<file path="config.mk">
export PLATFORM = asap7
export DESIGN_NAME = inagu
export DESIGN_NICKNAME = d
export VERILOG_FILES = /design/src/rtl/mvu_pkg.sv /design/src/rtl/inagu_dimcnt.sv /design/src/rtl/inagu.sv
export SDC_FILE = /design/constraint.sdc
export NUM_CORES = 1
export LEC_CHECK = 0
export ABC_AREA = 1
export BUFFER_PORTS_ARGS = -buffer_cell BUFx2_ASAP7_75t_R
export CORE_MARGIN = 0.5
export CORE_UTILIZATION = 55
export CORNER = WC
export DETAILED_ROUTE_END_ITERATION = 6
export PLACE_DENSITY = 0.81
export SLEW_MARGIN = 20
export SYNTH_ARGS = -nofsm -noshare
export SYNTH_HDL_FRONTEND = slang
export SYNTH_HIERARCHICAL = 1
export SYNTH_MINIMUM_KEEP_SIZE = 0
export SYNTH_SLANG_ARGS = --single-unit
</file>
<file path="constraint.sdc">
# times in ps, capacitances in fF
create_clock -name clk -period 1355 [get_ports clk]
set_input_delay 271 -clock clk [delete_from_list [all_inputs] [get_ports clk]]
set_output_delay 271 -clock clk [all_outputs]
set_load 5 [all_outputs]
</file>
<file path="src/rtl/mvu_pkg.sv">
// Shared MVU types and widths for the input and output address generators.
// Used by inagu and outagu.
package mvu_pkg;

    localparam int BDBANKA = 15;
    localparam int BSTRIDE = 15;
    localparam int BLENGTH = 15;

    typedef logic [BDBANKA-1:0] addr_t;
    typedef logic [BSTRIDE-1:0] stride_t;
    typedef logic [BLENGTH-1:0] len_t;

    typedef enum logic {
        IDLE = 1'b0,
        RUN  = 1'b1
    } agu_state_e;

    // Two's-complement stride widened or narrowed to address width.
    function automatic addr_t sext_stride(input stride_t s);
        return addr_t'(signed'(s));
    endfunction

endpackage

</file>
<file path="src/rtl/inagu_dimcnt.sv">
// One loop dimension: iteration counter with clear, increment and
// end-of-dimension compare.
module inagu_dimcnt
    import mvu_pkg::*;
(
    input  logic clk,
    input  logic rst,
    input  logic clr_i,
    input  logic inc_i,
    input  len_t len_i,
    output len_t cnt_o,
    output logic wrap_o
);

    len_t cnt_q, cnt_d;

    always_comb begin
        cnt_d = cnt_q;
        if (clr_i) begin
            cnt_d = '0;
        end else if (inc_i) begin
            cnt_d = cnt_q + len_t'(1);
        end
    end

    always_ff @(posedge clk or posedge rst) begin
        if (rst) begin
            cnt_q <= '0;
        end else begin
            cnt_q <= cnt_d;
        end
    end

    assign cnt_o  = cnt_q;
    assign wrap_o = (cnt_q == len_i);

endmodule

</file>
<file path="src/rtl/inagu.sv">
// Input address generator: 3-level nested walk over data-memory addresses.
// INAGU_ZIGZAG_EN enables serpentine traversal of dimension 0.
module inagu
    import mvu_pkg::*;
(
    input  logic    clk,
    input  logic    rst,
    input  logic    load,
    input  logic    step,
    input  addr_t   baseaddr,
    input  stride_t stride_0,
    input  stride_t stride_1,
    input  stride_t stride_2,
    input  len_t    length_0,
    input  len_t    length_1,
    input  len_t    length_2,
    output addr_t   addr_out,
    output logic    valid,
    output logic    last,
    output logic    done
);

    agu_state_e state_q, state_d;
    addr_t addr_q, addr_d;
    addr_t row_q, row_d;
    addr_t plane_q, plane_d;
    logic  done_q, done_d;
    addr_t s0_q, s1_q, s2_q;
    len_t  l0_q, l1_q, l2_q;

    logic w0, w1, w2;
    logic run, adv, fin;
    logic inc0, inc1, inc2;
    len_t c0, c1, c2;

    assign run  = (state_q == RUN);
    assign last = run && w0 && w1 && w2;
    assign adv  = step && run && !load && !last;
    assign fin  = step && !load && last;
    assign inc0 = adv && !w0;
    assign inc1 = adv && w0 && !w1;
    assign inc2 = adv && w0 && w1 && !w2;

    inagu_dimcnt u_d0 (
        .clk(clk), .rst(rst),
        .clr_i(load || (adv && w0)), .inc_i(inc0),
        .len_i(l0_q), .cnt_o(c0), .wrap_o(w0)
    );

    inagu_dimcnt u_d1 (
        .clk(clk), .rst(rst),
        .clr_i(load || (adv && w0 && w1)), .inc_i(inc1),
        .len_i(l1_q), .cnt_o(c1), .wrap_o(w1)
    );

    inagu_dimcnt u_d2 (
        .clk(clk), .rst(rst),
        .clr_i(load), .inc_i(inc2),
        .len_i(l2_q), .cnt_o(c2), .wrap_o(w2)
    );

`ifdef INAGU_ZIGZAG_EN
    logic dir_q, dir_d;
`endif

    always_comb begin
        state_d = state_q;
        addr_d  = addr_q;
        row_d   = row_q;
        plane_d = plane_q;
        done_d  = 1'b0;
`ifdef INAGU_ZIGZAG_EN
        dir_d   = dir_q;
`endif
        if (load) begin
            state_d = RUN;
            addr_d  = baseaddr;
            row_d   = baseaddr;
            plane_d = baseaddr;
`ifdef INAGU_ZIGZAG_EN
            dir_d   = 1'b0;
`endif
        end else if (fin) begin
            state_d = IDLE;
            done_d  = 1'b1;
        end else if (inc0) begin
`ifdef INAGU_ZIGZAG_EN
            addr_d = dir_q ? addr_q - s0_q : addr_q + s0_q;
`else
            addr_d = addr_q + s0_q;
`endif
        end else if (inc1) begin
`ifdef INAGU_ZIGZAG_EN
            // Serpentine: next row starts where this one ended.
            addr_d = addr_q + s1_q;
            dir_d  = !dir_q;
`else
            addr_d = row_q + s1_q;
`endif
            row_d = addr_d;
        end else if (inc2) begin
            addr_d  = plane_q + s2_q;
            row_d   = addr_d;
            plane_d = addr_d;
`ifdef INAGU_ZIGZAG_EN
            dir_d   = 1'b0;
`endif
        end
    end

    always_ff @(posedge clk or posedge rst) begin
        if (rst) begin
            state_q <= IDLE;
            addr_q  <= '0;
            row_q   <= '0;
            plane_q <= '0;
            done_q  <= 1'b0;
            s0_q    <= '0;
            s1_q    <= '0;
            s2_q    <= '0;
            l0_q    <= '0;
            l1_q    <= '0;
            l2_q    <= '0;
        end else begin
            state_q <= state_d;
            addr_q  <= addr_d;
            row_q   <= row_d;
            plane_q <= plane_d;
            done_q  <= done_d;
            if (load) begin
                s0_q <= sext_stride(stride_0);
                s1_q <= sext_stride(stride_1);
                s2_q <= sext_stride(stride_2);
                l0_q <= length_0;
                l1_q <= length_1;
                l2_q <= length_2;
            end
        end
    end

`ifdef INAGU_ZIGZAG_EN
    always_ff @(posedge clk or posedge rst) begin
        if (rst) begin
            dir_q <= 1'b0;
        end else begin
            dir_q <= dir_d;
        end
    end
`endif

    assign addr_out = addr_q;
    assign valid    = run;
    assign done     = done_q;

    logic unused;
    assign unused = ^{c0, c1, c2};

endmodule

</file>
# == Word level (Yosys, flattened, before mapping) ==
# Index checks and enable logic that the tools add are counted.
# word_totals
out_inout_bits,18
ff_bits,182
in_bits,109
# classes
reduce_logical,29
eq_ne,6
addsub,6
muxes,22
# op_table
op,count
15-bit two-way mux,18
"15-bit by 1-bit adder with 15-bit output, second input constant",3
15-bit adder,3
15-bit equality test,3
1-bit logical AND,13
2-bit nonzero test,4
"2-bit inequality test, second input constant",3
1-bit zero test,5
1-bit two-way mux,4
4-bit AND reduction,1
4-bit nonzero test,1
3-bit AND reduction,1
3-bit nonzero test,1
1-bit logical OR,2
2-bit AND reduction,1

# == Depth between registers and ports, before layout ==
# Gate-level depths: netlist of run 1.
# logic_depth
depth_word,14
depth_mapped,20

# == By module ==
# The synthesis of run 1 kept the hierarchy.
# modules_own_cells
mod,instances,area_each_um2,cells_per_inst
inagu,1,143.059,1119
inagu_dimcnt,3,17.744,128

# == Least setup slack after synthesis of run 1 ==
# No wires, ideal clock.
# synth_path
path_kind,register -> register
from,reg u_d1.cnt_q[10] (netlist: u_d1/cnt_o[10])
to,reg u_d1.cnt_q[12] (netlist: u_d1/cnt_o[12])
n_path_buf,4
path_stages_with_launch,19
period_less_slack_ps,813.1
path_slack_ps,541.9
arrival_time_ps,780.0
cell_sequence,DFFASRHQNx1 XOR2x2 AND4x1 NAND2x1 NOR2x1 AND4x1 BUFx6f NOR2x2 AND3x1 BUFx3 NOR2x1 INVx2 BUFx3 BUFx12f NOR2x2 NOR3x1 NAND2x2 AND2x4 AND2x4
# synth_via
elab_chain_len,9
# synth_lines
item,line_no,text
"start, declared",inagu_dimcnt.sv:15,"len_t cnt_q, cnt_d;"
"start signal, assigned",inagu_dimcnt.sv:30,cnt_q <= cnt_d;
15-bit equality test (*),inagu_dimcnt.sv:35,assign wrap_o = (cnt_q == len_i);
named net w1,inagu.sv:31,"logic w0, w1, w2;"
1-bit logical AND (*) (2 in a row),inagu.sv:37,assign last = run && w0 && w1 && w2;
named net last,inagu.sv:19,"output logic last,"
1-bit zero test (*),inagu.sv:38,assign adv = step && run && !load && !last;
1-bit logical AND (*),inagu.sv:38,
1-bit logical AND (*),"inagu.sv:41, inagu.sv:52",
1-bit logical AND,inagu.sv:52,".clr_i(load || (adv && w0 && w1)), .inc_i(inc1),"
1-bit logical OR,inagu.sv:52,
15-bit two-way mux / 2-bit nonzero test (equally long branches),-,
# Mark *: on every way through the listed nets, which the timed path passes. The rest lies on a longest branch. The select of a mux whose other input is x is not followed.
# A chain may end at the register's enable or synchronous reset.

# == Worst setup path after layout of run 1 ==
# layout_path
from,reg u_d1.cnt_q[3] (netlist: u_d1/cnt_o[3])
to,reg u_d1.cnt_q[12] (netlist: u_d1/cnt_o[12])
# layout_via
elab_chain_len,9
# layout_lines
item,line_no
15-bit equality test (*),inagu_dimcnt.sv:35
named net w1,inagu.sv:31
1-bit logical AND (2 in a row),inagu.sv:37
1-bit zero test,inagu.sv:38
1-bit logical AND,inagu.sv:38
1-bit logical AND,"inagu.sv:41, inagu.sv:52"
1-bit logical AND,inagu.sv:52
1-bit logical OR,inagu.sv:52
15-bit two-way mux / 2-bit nonzero test (equally long branches),-
# Marks and branches as above.

==> results.sh, run 1 <==
export IMPL_status="finished clean"
export IMPL_clk_pin_slew_ps=29
export IMPL_worstPathRequired_ps=1455
export IMPL_timing_final_crit_share=0.689
export IMPL_clock_path_buffers=2
export IMPL_netSwitchingFraction=0.419
export IMPL_grt_max_degree=77
export IMPL_core_area_sq_um=350
export IMPL_reg2reg_setup_slack_ps=421
export IMPL_worstHoldEndpoint="plane_q[14]$_DFFE_PP0P_"
export IMPL_start_util=0.560
export IMPL_start_kind="flop"
export IMPL_vias_per_cell=6.93
export IMPL_drive_gt1_frac=0.255
export IMPL_max_freq_ghz=1.07
export IMPL_holdPathStages=1
export IMPL_m3_length_um=1960
export IMPL_yosysWarnings=35
export IMPL_grt_ovfl_total=0
export IMPL_drt_iter0_markers=181
export IMPL_critPathKind="reg2reg"
export IMPL_tritoncts="built"
export IMPL_post_dp_hpwl_um=2980
export IMPL_powerDensity_mw_per_mm2=1850
export IMPL_die_h_um=19.9
export IMPL_rows=69
export IMPL_rr_worst_depth=15
export IMPL_hold_buffers=0
export IMPL_synth_area_sq_um=196
export IMPL_hold_path_startpoint="plane_q[14]$_DFFE_PP0P_"
export IMPL_finalSetupViolations=0
export IMPL_synthCells=1494
export IMPL_p_seq_frac=0.312
export IMPL_wl_m4_um=388
export IMPL_vdd_ir_drop_max_mv=0.935
export IMPL_nets=1894
export IMPL_final_core_util=0.630
export IMPL_fin_tns_setup_ps=0
export IMPL_die_area_sq_um=395
export IMPL_period_minus_slack_ps=934
export IMPL_fill_cells=1813
export IMPL_hold_viol_final=0
export IMPL_switchingPower_mw=0.171
export IMPL_synth_avg_cell_area_sq_um=0.131
export IMPL_postPlaceCellArea_sq_um=214
export IMPL_fin_area_sq_um=220
export IMPL_cts_sinks=182
export IMPL_rr_startpoint="u_d1/cnt_o[3]$_DFFE_PP0P_"
export IMPL_firstDrtPassIters=4
export IMPL_ant_nets=0
export IMPL_synthToLayoutAreaGrowth_pct=12.5
export IMPL_place_inst=1899
export IMPL_io_pins=127
export IMPL_skew_ps=11.3
export IMPL_power_leakage_nw=1990
export IMPL_maxSlewViolCount=0
export IMPL_critPathMaxFanout=22
export IMPL_rr_endpoint="u_d1/cnt_o[12]$_DFFE_PP0P_"
export IMPL_port_buffers=126
export IMPL_clkPwrFrac=0.246
export IMPL_crit_path_end_kind="flop"
export IMPL_stdcell_count=1933
export IMPL_drt_m2_wl_um=1330
export IMPL_internal_power_mw=0.235
export IMPL_drt_wl_total_um=3770
export IMPL_seq_area_sq_um=69.0
export IMPL_routedWlPerCell_um=1.95
export IMPL_htree_levels=4
export IMPL_clk_latency_ps=132
export IMPL_place_congestion=0.633
export IMPL_cts_root_buf="BUFx4"
export IMPL_fp_dieW_um=19.9
export IMPL_via_count=13389
export IMPL_drv_cap=0
export IMPL_post_cts_resized=0
export IMPL_rsz0062_at_grt="no"
export IMPL_power_frac_comb=0.442
export IMPL_grt_pass1_vias=12616
export IMPL_drc_errors=0
export IMPL_worst_slew_pin_slew_ps=274
export IMPL_num_antenna_cells=0
export IMPL_post_cts_repair_setup_buffers=0
export IMPL_numCtsBuffers=17
export IMPL_relSlewSlack=0.144
export IMPL_cp_arrival_ps=1034
export IMPL_hold_path_class="reg2reg"
export IMPL_grt_first_pass_wirelength_um=6110
export IMPL_multi_input_area_sq_um=113
export IMPL_grt_usage=0.121
==> layer usage <==
layer / up-vias / part of all wire / global-route usage
M3: 810 / 0.52 / 0.258
M1: 5148 / - / -
M2: 7331 / 0.35 / 0.280
M7: - / 0 / 0
M5: 0 / 0.024 / 0.0242
M6: 0 / 0 / 0
M4: 100 / 0.10 / 0.0260
==> stage by stage <==
stage / power, mW / hold slack, ps / setup WS, ps
after global placement: 0.307 / 89.0 / 373
after detailed placement: 0.309 / 89.0 / 370
final: 0.409 / 89.5 / 421
after floorplan: 0.285 / 85.2 / 431
after CTS: 0.409 / 89.7 / 433
after global routing: 0.423 / 93.8 / 397
==> critical path: stages (launching register included) <==
cell and delay (ps):
DFFASRHQNx1 124, XOR2x2 68, AND4x1 51, NAND2x1 20, NOR2x1 50, AND4x1 79, NOR2x2 34, AND3x1 55
NOR2x1 23, BUFx2 78, INVx2 100, NOR2x2 61, NOR3x1 50, NAND2x2 35, AND2x4 35, AND2x4 26
==> layout by cell type, fill, tap and decap left out, drive strengths merged, types with 3 or more instances in the layout <==
cell and n:
AND2 73, CKINVDC 6, OA21 36, AOI22 11
NAND3 21, INV 217, AND3 25, NAND2 144
OR4 3, XNOR2 24, TIEHI 182, AOI211 7
DFFASRHQN 182, XOR2 86, OR2 7, BUF 154
AO21 162, FA 3, MAJ 7, NOR2 233
OR3 11, AOI221 3, OAI21 88, AOI21 88
NOR3 9, AND4 10
==> power by group through the flow <==
stage	clock network [mW]	registers [mW]	logic, mW
3_5_place_dp	0	0.130	0.179
3_3_place_gp	0	0.130	0.177
5_1_grt	0.105	0.129	0.189
2_1_floorplan	0	0.127	0.158
6_report	0.100	0.128	0.181
4_1_cts	0.102	0.128	0.180
==> worst max-delay path by stage <==
stage               cells after the start                       from                    endpoint  slack (ps)
floorplan                               1                        rst     addr_out[0]$_DFFE_PP0P_         431
global placement                       13                       load  u_d1/cnt_o[10]$_DFFE_PP0P_         373
detailed placement                     13                       load  u_d1/cnt_o[10]$_DFFE_PP0P_         370
CTS                                    15  u_d1/cnt_o[3]$_DFFE_PP0P_  u_d1/cnt_o[12]$_DFFE_PP0P_         433
global route                           15  u_d1/cnt_o[3]$_DFFE_PP0P_  u_d1/cnt_o[12]$_DFFE_PP0P_         397
finish                                 15  u_d1/cnt_o[3]$_DFFE_PP0P_  u_d1/cnt_o[12]$_DFFE_PP0P_         421
==> area by class of cell <==
type / instances / area share
clock buffer: 17 / 0.0153
inverter: 208 / 0.0434
timing repair buffer: 137 / 0.0485
clock inverter: 15 / 0.0130
multi-input combinational: 1054 / 0.512
sequential: 182 / 0.313
tap: 138 / 0.0183
tie: 182 / 0.0361
Note: power is estimated with default switching activity, not from simulation.
==> run 2, diff against run 1 <==
clock period = 884 ps   (was 1355 ps; I/O delays follow)
==> results.sh, run 2 (same netlist as run 1, synthesis figures left out) <==
export IMPL_timing_final_crit_share=0.900
export IMPL_fin_tns_setup_ps=0
export IMPL_worst_slew_pin_slew_ps=228
export IMPL_critPathMaxFanout=9
export IMPL_post_cts_resized=0
export IMPL_tritoncts="built"
export IMPL_ant_nets=0
export IMPL_nets=1896
export IMPL_hold_path_class="in2reg"
export IMPL_finalSetupViolations=0
export IMPL_start_kind="flop"
export IMPL_maxSlewViolCount=0
export IMPL_firstDrtPassIters=6
export IMPL_crit_path_end_kind="flop"
export IMPL_dpl_worst_slack_ps=95.9
export IMPL_vdd_ir_drop_max_mv=1.42
export IMPL_cts_root_buf="BUFx4"
export IMPL_grt_first_pass_wirelength_um=6120
export IMPL_synthToLayoutAreaGrowth_pct=12.4
export IMPL_hold_viol_final=0
export IMPL_via_count=13503
export IMPL_clock_path_buffers=2
export IMPL_rows=69
export IMPL_die_h_um=19.9
export IMPL_layout_commonest_cell="NOR2x1"
export IMPL_num_antenna_cells=0
export IMPL_htree_levels=4
export IMPL_final_core_util=0.629
export IMPL_cts_sinks=182
export IMPL_drt_m2_wl_um=1380
export IMPL_start_util=0.560
export IMPL_grt_usage=0.121
export IMPL_core_area_sq_um=350
export IMPL_critPathKind="reg2reg"
export IMPL_period_minus_slack_ps=796
export IMPL_fin_ws_ps=88.1
export IMPL_place_congestion=0.598
export IMPL_clk_latency_ps=132
export IMPL_relSlewSlack=0.288
export IMPL_io_pins=127
export IMPL_drv_cap=0
export IMPL_reg2reg_setup_slack_ps=88
export IMPL_fp_dieW_um=19.9
export IMPL_m3_length_um=1970
export IMPL_cp_arrival_ps=893
export IMPL_numCtsBuffers=17
export IMPL_layout_common_cells="213 x NOR2x1, 186 x INVx1, 182 x DFFASRHQNx1, 182 x TIEHIx1, 161 x AO21x1"
export IMPL_whs_ps=71.6
export IMPL_fill_cells=1826
export IMPL_post_cts_repair_setup_buffers=0
export IMPL_powerDensity_mw_per_mm2=2850
export IMPL_hold_buffers=0
export IMPL_max_freq_ghz=1.26
export IMPL_clk_pin_slew_ps=30
export IMPL_drt_wl_total_um=3830
export IMPL_grt_pass1_vias=12536
export IMPL_die_area_sq_um=395
export IMPL_rsz0062_at_grt="no"
export IMPL_power_leakage_nw=1990
export IMPL_status="finished clean"
export IMPL_drt_iter0_markers=265
export IMPL_vias_per_cell=6.98
export IMPL_port_buffers=126
export IMPL_drc_errors=0
export IMPL_routedWlPerCell_um=1.98
export IMPL_worstPathRequired_ps=982
export IMPL_drive_gt1_frac=0.256
export IMPL_power_mw=0.629
export IMPL_skew_ps=10.5
export IMPL_post_dp_hpwl_um=3060
export IMPL_grt_ovfl_total=0
export IMPL_grt_max_degree=68
export IMPL_wl_m4_um=399
run 2: cell count changes in the layout (fill, tap and decap cells not counted), sizes merged:
| cell | previous run | this run |
|---|---|---|
| BUF | 154 | 157 |
| INV | 217 | 216 |
run 2: where the power goes:
| group | internal [mW] | total [mW] | switching (mW) |
|---|---|---|---|
| Clock | 0.0751 | 0.157 | 0.0819 |
| Sequential | 0.168 | 0.195 | 0.0273 |
| Combinational | 0.121 | 0.276 | 0.154 |
run 2: worst paths after layout:
kind | from | endpoint | depth (start not counted)
setup / recovery | u_d1/cnt_o[3]$_DFFE_PP0P_ | u_d0/cnt_o[12]$_DFFE_PP0P_ | 14
hold / removal | stride_2[2] | s2_q[2]$_DFFE_PP0P_ | 2
setup reg to reg | u_d1/cnt_o[3]$_DFFE_PP0P_ | u_d0/cnt_o[12]$_DFFE_PP0P_ | 14
hold reg to reg | plane_q[14]$_DFFE_PP0P_ | plane_q[14]$_DFFE_PP0P_ | 1
max in group asynchronous | rst | s0_q[0]$_DFFE_PP0P_ | 3
min in group asynchronous | rst | l2_q[7]$_DFFE_PP0P_ | 2
run 2: layer usage:
metal	vias up	GRT usage	share of wire
M7	-	0	0
M6	0	0	0
M5	0	0.0204	0.022
M4	96	0.0288	0.10
M3	805	0.258	0.51
M2	7450	0.284	0.36
M1	5152	-	-
run 2: final cells by class:
class                           count  area (sq um)  area share
Tap cell                          138          4.02      0.0183
Clock buffer                       18          3.57      0.0162
Inverter                          208          9.56      0.0434
Timing Repair Buffer              139          10.4      0.0471
Tie cell                          182          7.96      0.0361
Sequential cell                   182          69.0       0.313
Clock inverter                     14          2.81      0.0128
Multi-Input combinational cell   1054           113       0.513
run 2: worst max-delay path, stage by stage, from the launching register on:
cell,delay (ps)
DFFASRHQNx1,123
XOR2x2,66
AND4x1,52
NAND2x1,20
NOR2x1,45
AND4x1,77
NOR2x2,35
NAND2x2,37
AND2x2,42
INVx1,60
NOR2x2,60
NOR3x1,50
NAND2x2,33
AND2x4,35
AND2x4,25
run 2: through the flow:
step | area [sq um] | std cells
5_1_grt | 220 | 1935
4_1_cts | 220 | 1935
3_3_place_gp | 214 | 1903
6_report | 220 | 1935
3_5_place_dp | 214 | 1903
2_1_floorplan | 204 | 1672
